### config.mk
export PLATFORM = ihp-sg13g2
export DESIGN_NAME = seq_max_tracker
export DESIGN_NICKNAME = d
export VERILOG_FILES = /design/src/rtl/seq_max_pkg.sv /design/src/rtl/max_ge_cmp.sv /design/src/rtl/seq_max_tracker.sv
export SDC_FILE = /design/constraint.sdc
export NUM_CORES = 1
export LEC_CHECK = 0
export ABC_AREA = 1
export BUFFER_PORTS_ARGS = -buffer_cell sg13g2_buf_4
export CAP_MARGIN = 20
export CORE_MARGIN = 17
export CORE_UTILIZATION = 40
export CTS_BUF_LIST = sg13g2_buf_2
export DETAILED_ROUTE_END_ITERATION = 10
export PLACE_DENSITY = 0.71
export SYNTH_ARGS = -nofsm -noshare
export SYNTH_HDL_FRONTEND = slang
export SYNTH_HIERARCHICAL = 1
export SYNTH_SLANG_ARGS = --single-unit
### constraint.sdc
create_clock -name clk -period 1.5 [get_ports clk]
set_input_delay 0.15 -clock clk [delete_from_list [all_inputs] [get_ports clk]]
set_output_delay 0.15 -clock clk [all_outputs]
set_load 0.05 [all_outputs]
### src/rtl/seq_max_pkg.sv
// Shared constants and helpers for the sequential frame-maximum tracker.
//   clog2_min1 : index/count width for a frame length (never below 1)
//   ST_ACC / ST_HOLD : tracker state encoding
//   RST_DATA   : reset value of the running maximum
package seq_max_pkg;

  localparam logic ST_ACC  = 1'b0;
  localparam logic ST_HOLD = 1'b1;

  localparam int unsigned RST_DATA = 0;

  // Ceiling log2, clamped to 1 so a one-word frame still has a 1-bit index.
  function automatic int unsigned clog2_min1(input int unsigned v);
    int unsigned r;
    r = 0;
    while ((64'd1 << r) < 64'(v)) begin
      r = r + 1;
    end
    if (r == 0) begin
      r = 1;
    end
    return r;
  endfunction

endpackage

### src/rtl/max_ge_cmp.sv
// Unsigned greater-or-equal comparator, a <= ripple carry chain of full-adder
// carry cells computing a + ~b + 1; the final carry is set when a >= b.
//   a, b : N-bit operands
//   ge_c : combinational result, 1 when a >= b
module max_ge_cmp #(
  parameter int unsigned N = 8
) (
  input  logic [N-1:0] a,
  input  logic [N-1:0] b,
  output logic         ge_c
);

  logic [N-1:0] b_inv;
  logic [N:0]   carry;

  assign b_inv    = ~b;
  assign carry[0] = 1'b1;

  // Full-adder carry cell per bit; the sum bits are not needed.
  for (genvar i = 0; i < int'(N); i++) begin : g_fa
    assign carry[i+1] = (a[i] & b_inv[i]) | (carry[i] & (a[i] ^ b_inv[i]));
  end

  assign ge_c = carry[N];

endmodule

### src/rtl/seq_max_tracker.sv
// Sequential frame-maximum tracker. Accepts LEN-word frames of N-bit words,
// tracks the running maximum and its earliest index with a single reused
// comparator, and presents one (max, idx) result per frame over valid/ready.
//   clk, rst          : clock, asynchronous active-low reset
//   in_valid/in_ready : input word handshake, in_data is the word
//   out_valid/out_ready : result handshake, out_max/out_idx are the result
//   busy              : partial frame accumulated or result pending
// Build option: SEQ_MAX_TRACKER_SIGNED_EN selects two's-complement comparison.
module seq_max_tracker
  import seq_max_pkg::*;
#(
  parameter  int unsigned N    = 8,
  parameter  int unsigned LEN  = 16,
  localparam int unsigned IDXW = clog2_min1(LEN)
) (
  input  logic            clk,
  input  logic            rst,
  input  logic            in_valid,
  output logic            in_ready,
  input  logic [N-1:0]    in_data,
  output logic            out_valid,
  input  logic            out_ready,
  output logic [N-1:0]    out_max,
  output logic [IDXW-1:0] out_idx,
  output logic            busy
);

  localparam logic [IDXW-1:0] LAST_IDX = IDXW'(LEN - 1);

  logic            state_q, state_d;
  logic [IDXW-1:0] count_q, count_d;
  logic [N-1:0]    max_q, max_d;
  logic [IDXW-1:0] idx_q, idx_d;
  logic            in_ready_q, in_ready_d;
  logic            out_valid_q, out_valid_d;
  logic            busy_q, busy_d;

  logic [N-1:0]    cmp_a, cmp_b;
  logic            ge;

  // Flipping the MSB maps two's-complement order onto unsigned order.
`ifdef SEQ_MAX_TRACKER_SIGNED_EN
  localparam logic [N-1:0] SIGN_MASK = N'(1) << (N - 1);
  assign cmp_a = max_q ^ SIGN_MASK;
  assign cmp_b = in_data ^ SIGN_MASK;
`else
  assign cmp_a = max_q;
  assign cmp_b = in_data;
`endif

  max_ge_cmp #(.N(N)) u_cmp (
    .a    (cmp_a),
    .b    (cmp_b),
    .ge_c (ge)
  );

  // State and datapath registers.
  always_ff @(posedge clk or negedge rst) begin
    if (!rst) begin
      state_q     <= ST_ACC;
      count_q     <= '0;
      max_q       <= N'(RST_DATA);
      idx_q       <= '0;
      in_ready_q  <= 1'b1;
      out_valid_q <= 1'b0;
      busy_q      <= 1'b0;
    end else begin
      state_q     <= state_d;
      count_q     <= count_d;
      max_q       <= max_d;
      idx_q       <= idx_d;
      in_ready_q  <= in_ready_d;
      out_valid_q <= out_valid_d;
      busy_q      <= busy_d;
    end
  end

  // Next-state, running-maximum update and registered output decode.
  always_comb begin
    state_d = state_q;
    count_d = count_q;
    max_d   = max_q;
    idx_d   = idx_q;

    case (state_q)
      ST_ACC: begin
        if (in_valid) begin
          count_d = IDXW'(count_q + 1'b1);
          if (count_q == '0) begin
            max_d = in_data;
            idx_d = '0;
          end else if (!ge) begin
            // Strictly greater only, so ties keep the earliest index.
            max_d = in_data;
            idx_d = count_q;
          end
          if (count_q == LAST_IDX) begin
            state_d = ST_HOLD;
            count_d = '0;
          end
        end
      end
      ST_HOLD: begin
        if (out_ready) begin
          state_d = ST_ACC;
        end
      end
      default: begin
        state_d = ST_ACC;
      end
    endcase

    in_ready_d  = (state_d == ST_ACC);
    out_valid_d = (state_d == ST_HOLD);
    busy_d      = (count_d != '0) || (state_d == ST_HOLD);
  end

  assign in_ready  = in_ready_q;
  assign out_valid = out_valid_q;
  assign out_max   = max_q;
  assign out_idx   = idx_q;
  assign busy      = busy_q;

endmodule

### Word-level counts from Yosys, hierarchy flattened

Cells that the tools add are included.

| storage, ports and cells | value |
|---|---|
| output and inout bits | 15 |
| input port bits | 12 |
| logic and storage cells | 58 |
| flip-flop bits (word level) | 19 |

| cells by class | value |
|---|---|
| add/subtract/negate cells | 1 |
| reduce and logical (&&, ||, !) cells | 4 |
| bitwise gates (word level) | 34 |
| equal/unequal tests | 2 |
| multiplexer cells | 11 |

Operators with widths:

| operator | number |
|---|---|
| 4-bit two-way mux | 5 |
| 8-bit two-way mux | 2 |
| 1-bit AND | 15 |
| 8-bit inverter | 1 |
| 1-bit OR | 8 |
| 1-bit bitwise XOR | 8 |
| 4-bit by 1-bit adder with 4-bit output (second input constant) | 1 |
| 4-bit equality test (second input constant) | 1 |
| 4-bit zero test | 1 |
| 4-bit nonzero test | 1 |
| 1-bit two-way mux | 3 |
| 3-bit AND reduction | 1 |
| 2-bit by 1-bit inequality test with 1-bit output (second input constant) | 1 |
| 1-bit inverter | 2 |
| 1-bit case mux with 2 select lines | 1 |
| 1-bit logical OR | 1 |

### Depth between registers and ports, before layout

Gate-level depths: netlist of the first run.

| depth | value |
|---|---|
| depth in word-level cells | 19 |
| depth in mapped cells | 15 |

### By module

The synthesis of the first run kept the hierarchy.

Modules (own cells, without submodules):

| module | instances | area an instance (µm²) | cells an instance |
|---|---|---|---|
| seq_max_tracker | 1 | 1,496.9 | 85 |
| max_ge_cmp | 1 | 279.2 | 31 |

### Worst setup path before layout of the first run

Ideal clock, no wire load.

| timing | value |
|---|---|
| kind | register to register |
| start point | register max_q[1] (netlist: out_max[1]) |
| end point | register max_q[1] (netlist: out_max[1]) |
| cell stages (with the launch flop) | 16 |
| clock period less this slack | 1,151 ps |
| data arrival time | 1,034 ps |
| setup time | 118 ps |
| slack | 349 ps |
| cells stage by stage | dfrbpq_1 -> inv_4 -> nand2_2 -> nand2_1 -> nand2_2 -> nand2_2 -> nand2_2 -> nand2_2 -> nand2_2 -> nand2_2 -> nand2_2 -> nand2_2 -> nand2_2 -> buf_4 -> nand2_1 -> nand2_1 |

| between the ends | value |
|---|---|
| cells in the longest elaborated chain, start to end | 17 |
| elaborated cells between the ends (all ways) | 18 |

RTL lines:

| element | RTL line | text |
|---|---|---|
| from (decl) | seq_max_tracker.sv:32 | `logic [N-1:0] max_q, max_d;` |
| from (signal assigned) | seq_max_tracker.sv:62 | `max_q <= N'(RST_DATA);` |
| from (signal assigned) | seq_max_tracker.sv:70 | `max_q <= max_d;` |
| 1-bit bitwise XOR | max_ge_cmp.sv:21 | `assign carry[i+1] = (a[i] & b_inv[i]) \| (carry[i] & (a[i] ^ b_inv[i]));` |
| 1-bit AND | max_ge_cmp.sv:21 |  |
| 1-bit OR (*) | max_ge_cmp.sv:21 |  |
| 1-bit AND (*) | max_ge_cmp.sv:21 |  |
| 1-bit OR (*) | max_ge_cmp.sv:21 |  |
| 1-bit AND (*) | max_ge_cmp.sv:21 |  |
| 1-bit OR (*) | max_ge_cmp.sv:21 |  |
| 1-bit AND (*) | max_ge_cmp.sv:21 |  |
| (+2 left out) | -- |  |
| 1-bit OR (*) | max_ge_cmp.sv:21 |  |
| 1-bit AND (*) | max_ge_cmp.sv:21 |  |
| 1-bit OR (*) | max_ge_cmp.sv:21 |  |
| 1-bit AND (*) | max_ge_cmp.sv:21 |  |
| 1-bit OR (*) | max_ge_cmp.sv:21 |  |
| net ge | seq_max_tracker.sv:39 | `logic ge;` |
| 2-bit by 1-bit inequality test with 1-bit output (no source line) (*) | -- |  |
| 3-bit AND reduction (no source line) (*) | -- |  |

The timed path passes the listed nets; every way through them passes the cells marked *.
A chain may end at the register's enable or synchronous reset.

### Worst setup path in the final report of the first run

| timing | value |
|---|---|
| start point | register max_q[2] (netlist: out_max[2]) |
| end point | register max_q[2] (netlist: out_max[2]) |

| between the ends | value |
|---|---|
| cells in the longest elaborated chain, start to end | 15 |
| elaborated cells between the ends (all ways) | 16 |

RTL lines:

| element | RTL line |
|---|---|
| 1-bit bitwise XOR | max_ge_cmp.sv:21 |
| 1-bit AND | max_ge_cmp.sv:21 |
| 1-bit OR (*) | max_ge_cmp.sv:21 |
| 1-bit AND (*) | max_ge_cmp.sv:21 |
| 1-bit OR (*) | max_ge_cmp.sv:21 |
| 1-bit AND (*) | max_ge_cmp.sv:21 |
| 1-bit OR (*) | max_ge_cmp.sv:21 |
| 1-bit AND (*) | max_ge_cmp.sv:21 |
| 1-bit OR (*) | max_ge_cmp.sv:21 |
| 1-bit AND (*) | max_ge_cmp.sv:21 |
| 1-bit OR (*) | max_ge_cmp.sv:21 |
| 1-bit AND (*) | max_ge_cmp.sv:21 |
| 1-bit OR (*) | max_ge_cmp.sv:21 |
| net ge | seq_max_tracker.sv:39 |
| 2-bit by 1-bit inequality test with 1-bit output (no source line) (*) | -- |
| 3-bit AND reduction (no source line) (*) | -- |

Marks and branches as above.

==> results of run 1 <==
==> worst min path at each step <==
stage / from / cells past startpoint / to
detailed placement: out_idx[1] / 2 / out_idx[1]
floorplan: rst / 0 / busy
global placement: out_idx[2] / 2 / out_idx[2]
CTS: in_data[0] / 3 / out_max[0]
global route: rst / 1 / in_ready
finish: in_data[0] / 3 / out_max[0]
==> through the flow <==
stage	util	area, um2
4_1_cts	0.5162	2197
3_5_place_dp	0.5043	2146
6_report	0.5162	2197
5_1_grt	0.5162	2197
3_3_place_gp	0.5043	2146
2_1_floorplan	-	1776
==> flip-flops by register name, indices dropped and copies added, names as in the netlist <==
name	cells
in_ready	1
count_q	4
busy	1
out_max	8
out_valid	1
out_idx	4
==> synthesized netlist by cell type, drive strengths merged <==
cell    instances  share of area
nand2          43           0.20
dfrbpq         19           0.52
inv            18          0.064
nand3          14          0.072
nor2            6          0.033
a22oi           5          0.031
buf             3          0.025
nand2b          2          0.010
a21oi           1         0.0051
and2            1         0.0051
nand4           1         0.0061
nor3            1         0.0092
xnor2           1         0.0082
xor2            1         0.0082
==> power by group <==
group	total (mW)	internal, mW	switching [mW]
clock	0.176	0.0682	0.107
sequential	1.12	0.987	0.137
combinational	0.909	0.340	0.569
total	2.21	1.40	0.813
==> placed cells by master (no fill, tap or decap) <==
cell	count
a21oi_1	1
inv_4	2
a22oi_1	5
inv_1	14
buf_1	5
nand3_1	14
buf_2	5
nand2b_1	2
and2_1	1
nor2_1	2
nand4_1	1
nor3_2	1
inv_2	3
dfrbpq_1	19
nand2_1	31
xor2_1	1
buf_4	26
nand2_2	12
xnor2_1	1
nor2_2	4
==> cell type report <==
cell class | count | area share
sequential | 19 | 0.4236
timing repair buffer | 31 | 0.1883
clock buffer | 5 | 0.02064
inverter | 18 | 0.05202
multi-input combinational | 76 | 0.3130
clock inverter | 1 | 0.002477
==> metal layers <==
metal / share of wire / vias up / GRT usage
Metal2: 0.53 / 352 / 0.1186
Metal5: 0 / - / 0
Metal1: - / 447 / -
Metal3: 0.46 / 6 / 0.07432
Metal4: 0.0071 / 0 / 0
==> cell families (layout without fill, tap and decap cells) <==
logic type,after synthesis,count (layout),share of synthesized area
buf+inv,21,55,0.08888
simple gates,68,68,0.3351
flops,19,19,0.5241
compound gates,6,6,0.03565
xor+xnor,2,2,0.01634
==> critical path: stages, from the launching register on <==
cell	delay (ns)
dfrbpq_1	0.24
inv_4	0.04
nor2_2	0.05
nor2_2	0.04
nand2_2	0.03
nand2_2	0.05
nand2_2	0.04
nand2_2	0.05
nand2_2	0.03
nand2_2	0.05
nand2_2	0.03
nand2_2	0.09
nand2_2	0.08
buf_1	0.15
nand2_1	0.07
nand2_1	0.05
==> impl_metrics.env, run 1 <==
export IMPL_maxSlewHeadroom=0.9107
export IMPL_cts_sinks=19
export IMPL_yosysSeqAreaShare=0.5241
export IMPL_drive_above_1_share=0.3533
export IMPL_routedWlPerCell_um=20.62
export IMPL_die_h_um=100.6
export IMPL_drcViolationCount=0
export IMPL_rrSetupSlack_ns=0.29
export IMPL_ir_worst_vdd_mv=8.126
export IMPL_drt_iter0_markers=23
export IMPL_n_antenna_cell=0
export IMPL_fin_ws_ns=0.2866
export IMPL_dieArea_um2=10130
export IMPL_htree_levels=2
export IMPL_clkTransAtPathRegs_ns=0.06
export IMPL_maxCapViolCount=0
export IMPL_start_util=0.4173
export IMPL_finalSetupTns_ns=0
export IMPL_worst_pin_slew_ns=0.2240
export IMPL_root_buffer="buf_2"
export IMPL_drv_slew=0
export IMPL_cts_setup_buffers=0
export IMPL_antenna_found_initial=0
export IMPL_status="completed"
export IMPL_port_buffers=26
export IMPL_wl_metal4_um=22
export IMPL_post_cts_resized=0
export IMPL_grt_pass1_wl_um=4975
export IMPL_wl_metal2_um=1643
export IMPL_synth_cells=116
export IMPL_crit_path_start="out_max[2]"
export IMPL_routed_wl_um=3093
export IMPL_pin_count=27
export IMPL_cts_made_buffers=5
export IMPL_clk_insertion_delay_late_ns=0.19
export IMPL_critPathCapture="out_max[2]"
export IMPL_place_ws_ns=0.2921
export IMPL_grt_pass1_vias=839
export IMPL_final_setup_skew_ns=0.005853
export IMPL_multi_input_area_um2=687.7
export IMPL_r2r_start="out_max[2]"
export IMPL_die_x_um=100.6
export IMPL_synth_seq_cells=19
export IMPL_wl_metal3_um=1427
export IMPL_hold_ws_ns=0.1267
export IMPL_dp_cells=144
export IMPL_nets=163
export IMPL_synth_nets=128
export IMPL_end_kind="flop"
export IMPL_via_per_inst=5.367
export IMPL_grt_usage=0.04686
export IMPL_drv_fanout=0
export IMPL_rows=17
export IMPL_cts_tree="built"
export IMPL_grt_max_degree=9
export IMPL_dp_hpwl_um=2466
export IMPL_p_leak_nw=140.4
export IMPL_stdcell_count=150
export IMPL_rsz0062_at_grt="no"
export IMPL_r2r_end="out_max[2]"
export IMPL_cp_start_kind="flop"
export IMPL_powerDensity_nw_per_um2=1005
export IMPL_synth_distinct_cells=18
export IMPL_clock_path_buffers=2
export IMPL_syn_area_per_cell_um2=15.31
export IMPL_synthesis_area_um2=1776
export IMPL_nWellTaps=0
export IMPL_vias=805
export IMPL_antenna_left=0
export IMPL_dr_pass1_iters=4
export IMPL_fill_cells=258
export IMPL_place_congestion=0.4668
export IMPL_r2r_cells=15
export IMPL_max_freq_mhz=824.1
export IMPL_power_mw=2.209
export IMPL_regArea_um2=930.8
export IMPL_worstPathMaxFanout=7
export IMPL_arrival_ns=1.29
export IMPL_hold_violations=0
export IMPL_area_growth_pct=23.70
export IMPL_critPathRequiredTime_ns=1.58
export IMPL_yosys_warnings=4
export IMPL_setup_viol=0
export IMPL_fin_crit_ns=1.213
export IMPL_postCtsHoldBufs=0
export IMPL_hold_class="in2reg"
export IMPL_grt_remaining_overflow=0
export IMPL_critical_path_class="reg2reg"
export IMPL_core_um2=4257
export IMPL_period_share=0.8089
Note: power is estimated with default switching activity, not from simulation.
==> run 2: changes to the inputs <==
Clock period 1.5 ns to 1.12 ns, I/O delays scaled along.
==> run 2 against run 1 <==
  * First-iteration DRC count rose to 2.5 times the previous value
  * Clock-buffer cell count increased by 2
  * Via count is 8.1% higher
  * Non-clock buffer count increased by 9
  * Clock power is 57% higher
  * Global-route usage grew 0.29 points
  * Design area is 5.1% higher
  * Clock skew increased by 0.0052 ns
  * Largest cell class unchanged
  * Critical path type unchanged
  * Core utilization grew 2.6 points
  * Hold slack lost 0.025 ns
  * Cell count grew 7.3%
==> impl_metrics.env, run 2 (same netlist as run 1, synthesis figures left out) <==
export IMPL_setup_viol=0
export IMPL_grt_pass1_wl_um=5349
export IMPL_root_buffer="buf_2"
export IMPL_via_per_inst=5.404
export IMPL_cpMaxStageDelayCell="dfrbpq_2"
export IMPL_crit_path_max_incr_delay_ns=0.21
export IMPL_drv_slew=0
export IMPL_port_buffers=26
export IMPL_rows=17
export IMPL_hold_ws_ns=0.1016
export IMPL_status="completed"
export IMPL_finalSetupTns_ns=0
export IMPL_grt_remaining_overflow=0
export IMPL_die_h_um=100.6
export IMPL_arrival_ns=1.13
export IMPL_p_leak_nw=135.6
export IMPL_fin_crit_ns=1.058
export IMPL_final_setup_skew_ns=0.01106
export IMPL_cp_start_kind="flop"
export IMPL_routed_wl_um=3275
export IMPL_grtUsagemetal2=0.1315
export IMPL_start_util=0.4173
export IMPL_pin_count=27
export IMPL_wl_metal3_um=1443
export IMPL_hold_class="in2async"
export IMPL_final_cell_mix="nand2_1 (30), buf_4 (26), dfrbpq_1 (15)"
export IMPL_critical_path_class="reg2reg"
export IMPL_final_common_cell="nand2_1"
export IMPL_maxCapViolCount=0
export IMPL_grt_max_degree=9
export IMPL_grt_usage=0.04976
export IMPL_drcViolationCount=0
export IMPL_hold_violations=0
export IMPL_wl_metal2_um=1803
export IMPL_drive_above_1_share=0.3851
export IMPL_dr_pass1_iters=4
export IMPL_n_antenna_cell=0
export IMPL_cts_made_buffers=5
export IMPL_metal4_usage=0
export IMPL_place_ws_ns=0.03255
export IMPL_htree_levels=2
export IMPL_fill_cells=251
export IMPL_drv_fanout=0
export IMPL_area_growth_pct=30.03
export IMPL_end_kind="flop"
export IMPL_maxSlewHeadroom=0.9021
export IMPL_period_share=0.9445
export IMPL_cts_sinks=19
export IMPL_routedWlPerCell_um=20.34
export IMPL_fin_ws_ns=0.06214
export IMPL_dieArea_um2=10130
export IMPL_crit_chain="inv_4 > nor2_2 > nor2_2 > nand2_2 > nand2_2 > nand2_2 > nand2_2 > nand2_2 > nand2_2 > nand2_2 > nand2_2 > nand2_2 > buf_8 > nand2_1 > nand2_1"
export IMPL_nWellTaps=0
export IMPL_cts_tree="built"
export IMPL_antenna_left=0
export IMPL_core_um2=4257
export IMPL_crit_family="simple AND/OR/NAND/NOR gates"
export IMPL_place_congestion=0.4774
export IMPL_critPathBufInv=2
export IMPL_max_freq_mhz=945.3
export IMPL_crit_path_frequent_cell="nand2_2"
export IMPL_critPathRequiredTime_ns=1.19
export IMPL_grt_pass1_vias=895
export IMPL_worst_pin_slew_ns=0.2456
export IMPL_powerDensity_nw_per_um2=1348
export IMPL_clkTransAtPathRegs_ns=0.06
export IMPL_worstPathMaxFanout=8
export IMPL_postCtsHoldBufs=0
export IMPL_rsz0062_at_grt="yes"
export IMPL_largest_reg_flops=8
export IMPL_nets=172
export IMPL_clk_insertion_delay_late_ns=0.20
export IMPL_dp_cells=144
export IMPL_multi_input_area_um2=691.3
export IMPL_power_mw=3.113
export IMPL_clock_path_buffers=2
export IMPL_ir_worst_vdd_mv=11.81
export IMPL_gr_usage_metal3=0.07470
export IMPL_drt_iter0_markers=58
export IMPL_vias=870
export IMPL_wl_metal4_um=28
export IMPL_stdcell_count=161
export IMPL_dp_hpwl_um=2532
export IMPL_regArea_um2=938.0
export IMPL_die_x_um=100.6
export IMPL_top_usage_layer="Metal2"
export IMPL_antenna_found_initial=0
==> run 2: cell types whose count changed in the layout (fill, tap and decap cells not counted) <==
| cell | change |
|---|---|
| buf_1 | +7 |
| dfrbpq_1 | -4 |
| dfrbpq_2 | +4 |
| buf_2 | +3 |
| buf_8 | +1 |
| nand2_1 | -1 |
| nand2_2 | +1 |
==> run 2: timing repair <==
item                       4_1_cts  5_1_grt
gates resized for setup          0        2
hold endpoints to repair         0        0
setup buffers                    0        9
setup endpoints to repair        0        8
==> run 2: stage by stage <==
stage	area (um2)	utilization
6_report	2310	0.5426
5_1_grt	2310	0.5426
4_1_cts	2239	0.5260
3_5_place_dp	2170	0.5098
3_3_place_gp	2170	0.5098
2_1_floorplan	1784	-
==> run 2: power by group <==
part / internal, mW / total (mW) / switching (mW)
sequential: 1.33 / 1.51 / 0.179
combinational: 0.526 / 1.32 / 0.798
clock: 0.125 / 0.276 / 0.151
total: 1.98 / 3.11 / 1.13
==> run 2: cell type report <==
class	instances	area share
clock inverter	1	0.002357
inverter	18	0.04949
sequential	19	0.4061
timing repair buffer	40	0.2152
clock buffer	7	0.02749
multi-input combinational	76	0.2993
==> run 2: metal layers <==
| layer | vias to the layer above | share of wire |
|---|---|---|
| Metal1 | 467 | - |
| Metal2 | 393 | 0.55 |
| Metal3 | 10 | 0.44 |
| Metal4 | 0 | 0.0085 |
| Metal5 | - | 0 |
==> run 2: final timing paths <==
path                                 start          to  slack, ns  cells after the start
worst max-delay path            out_max[1]  out_max[4]       0.06                     15
min in group clk                in_data[0]  out_max[0]       0.10                      3
worst min register to register  out_idx[2]  out_idx[2]       0.30                      2
max in group asynchronous              rst  out_max[5]       0.70                      2
worst min-delay path                   rst  out_idx[3]       0.10                      1
worst max register to register  out_max[1]  out_max[4]       0.06                     15
==> run 2: worst reg2reg max path: stages, from the launching register on <==
cell	delay, ns
dfrbpq_2	0.21
inv_4	0.03
nor2_2	0.03
nor2_2	0.06
nand2_2	0.05
nand2_2	0.03
nand2_2	0.04
nand2_2	0.03
nand2_2	0.04
nand2_2	0.04
nand2_2	0.04
nand2_2	0.05
nand2_2	0.09
buf_8	0.10
nand2_1	0.04
nand2_1	0.05
==> run 3: changes to the inputs <==
Settings changed: CELL_PAD_IN_SITES_DETAIL_PLACEMENT from default to 1, CELL_PAD_IN_SITES_GLOBAL_PLACEMENT from default to 1, PLACE_DENSITY 0.71 to 0.87, RECOVER_POWER from default to 50.
==> run 3 against run 2 <==
  * Register-to-register slack is essentially flat
  * Clock-buffer cell count is the same
  * Die area unchanged
  * Clock power about the same
  * Sequential share of layout area up 1.2 points
  * Critical path depth did not move
  * Setup slack better by 0.0057 ns
  * Core utilization fell by 1.6 points
  * Hold slack worse by 0.0075 ns
  * Non-clock buffer count down 6
  * Maximum frequency increased by 0.54%
  * Power is 0.93% lower
==> impl_metrics.env, run 3 (same netlist as run 1, synthesis figures left out) <==
export IMPL_antenna_found_initial=0
export IMPL_crit_cells=15
export IMPL_dieArea_um2=10130
export IMPL_die_h_um=100.6
export IMPL_fin_area_um2=2243
export IMPL_cpMaxStageDelayCell="dfrbpq_2"
export IMPL_clkTransAtPathRegs_ns=0.06
export IMPL_r2r_end="out_max[3]"
export IMPL_critPathRequiredTime_ns=1.20
export IMPL_clk_insertion_delay_late_ns=0.20
export IMPL_max_freq_mhz=950.4
export IMPL_maxSlewHeadroom=0.9071
export IMPL_port_buffers=26
export IMPL_arrival_ns=1.13
export IMPL_wl_metal4_um=0
export IMPL_worstPathMaxFanout=8
export IMPL_routedWlPerCell_um=22.68
export IMPL_via_per_inst=5.265
export IMPL_grt_max_degree=9
export IMPL_routed_wl_um=3516
export IMPL_nets=166
export IMPL_n_antenna_cell=0
export IMPL_hold_class="in2reg"
export IMPL_core_um2=4257
export IMPL_status="completed"
export IMPL_finalSetupTns_ns=0
export IMPL_cts_sinks=19
export IMPL_grt_pass1_wl_um=5428
export IMPL_vias=816
export IMPL_dp_hpwl_um=2852
export IMPL_pin_count=27
export IMPL_cp_start_kind="flop"
export IMPL_crit_path_frequent_cell="nand2_2"
export IMPL_hold_ws_ns=0.09408
export IMPL_drive_above_1_share=0.3806
export IMPL_critPathBufInv=2
export IMPL_powerDensity_nw_per_um2=1375
export IMPL_dr_pass1_iters=3
export IMPL_placed_area_um2=2170
export IMPL_die_x_um=100.6
export IMPL_final_cell_mix="nand2_1 (31), buf_4 (23), dfrbpq_1 (15)"
export IMPL_area_growth_pct=26.25
export IMPL_critical_path_class="reg2reg"
export IMPL_r2r_cells=15
export IMPL_rows=17
export IMPL_drcViolationCount=0
export IMPL_rrSetupSlack_ns=0.07
export IMPL_htree_levels=2
export IMPL_worst_pin_slew_ns=0.2329
export IMPL_wl_metal2_um=2073
export IMPL_cts_made_buffers=5
export IMPL_grt_remaining_overflow=0
export IMPL_place_congestion=0.4753
export IMPL_start_util=0.4173
export IMPL_crit_path_start="out_max[1]"
export IMPL_drt_iter0_markers=45
export IMPL_critPathCapture="out_max[3]"
export IMPL_grt_pass1_vias=836
export IMPL_wl_metal3_um=1443
export IMPL_ir_worst_vdd_mv=12.42
export IMPL_drv_fanout=0
export IMPL_p_leak_nw=122.7
export IMPL_r2r_start="out_max[1]"
export IMPL_drv_slew=0
export IMPL_final_setup_skew_ns=0.01253
export IMPL_period_share=0.9394
export IMPL_cts_tree="built"
export IMPL_maxCapViolCount=0
export IMPL_final_common_cell="nand2_1"
export IMPL_crit_chain="inv_4 > nand2_2 > nand2_1 > nand2_2 > nand2_2 > nand2_2 > nand2_2 > nand2_2 > nand2_2 > nand2_2 > nand2_2 > nand2_2 > buf_8 > nand2_1 > nand2_1"
export IMPL_antenna_left=0
export IMPL_crit_family="simple AND/OR/NAND/NOR gates"
export IMPL_root_buffer="buf_2"
export IMPL_grt_usage=0.05191
export IMPL_largest_reg_flops=8
export IMPL_clock_path_buffers=2
export IMPL_end_kind="flop"
export IMPL_nWellTaps=0
export IMPL_fin_crit_ns=1.052
export IMPL_setup_viol=0
export IMPL_crit_path_max_incr_delay_ns=0.21
export IMPL_hold_violations=0
export IMPL_fill_cells=310
==> run 3: changes by cell type in the layout (fill, tap and decap cells not counted), sizes merged <==
cell,before,now
buf,47,41
==> run 3: per-stage QoR <==
| stage | setup slack, ns | power, mW | utilization | cells |
|---|---|---|---|---|
| after global routing | -0.01415 | 3.248 | 0.5269 | 155 |
| final | 0.06782 | 3.084 | 0.5269 | 155 |
| after floorplan | 0.04885 | 2.355 | - | 116 |
| after global placement | 0.04693 | 2.763 | 0.5098 | 144 |
| after detailed placement | -0.002321 | 2.817 | 0.5098 | 144 |
| after CTS | 0.009633 | 3.095 | 0.5264 | 152 |
==> run 3: worst min path at each step <==
stage,slack [ns],endpoint,from,cells past startpoint
floorplan,0.21,busy,rst,0
global placement,0.29,out_idx[3],out_idx[3],2
detailed placement,0.29,out_idx[3],out_idx[3],2
CTS,0.09,count_q[3],rst,1
global route,0.08,out_max[7],in_data[7],3
finish,0.09,out_max[0],in_data[0],3
==> run 3: timing repair <==
action,4_1_cts,5_1_grt
hold buffers,0,0
setup endpoints to repair,8,8
pin swaps,0,1
hold endpoints to repair,0,0
resized for setup,1,2
setup buffers,0,3
==> run 3: layout make-up <==
cell class                 count  area, um2  share of cell area
multi-input combinational     76      687.7              0.3066
sequential                    19      938.0              0.4183
inverter                      18      114.3             0.05097
timing repair buffer          34      433.6              0.1934
clock buffer                   7      63.50             0.02832
clock inverter                 1      5.443            0.002427
==> run 3: power by group <==
group	switching [mW]	total (mW)	internal [mW]
sequential	0.181	1.51	1.33
combinational	0.803	1.29	0.489
clock	0.153	0.279	0.125
total	1.14	3.08	1.95
==> run 3: worst register-to-register path, stage by stage, from the launching register on <==
cell	delay, ns
dfrbpq_2	0.21
inv_4	0.03
nand2_2	0.04
nand2_1	0.04
nand2_2	0.06
nand2_2	0.04
nand2_2	0.05
nand2_2	0.03
nand2_2	0.05
nand2_2	0.03
nand2_2	0.04
nand2_2	0.05
nand2_2	0.08
buf_8	0.10
nand2_1	0.03
nand2_1	0.05
==> run 3: metal layers <==
layer   GRT usage  share of wire  up-vias
Metal1          -              -      452
Metal2     0.1410           0.59      364
Metal3    0.07508           0.41        0
Metal4          0              0        0
Metal5          0              0        -
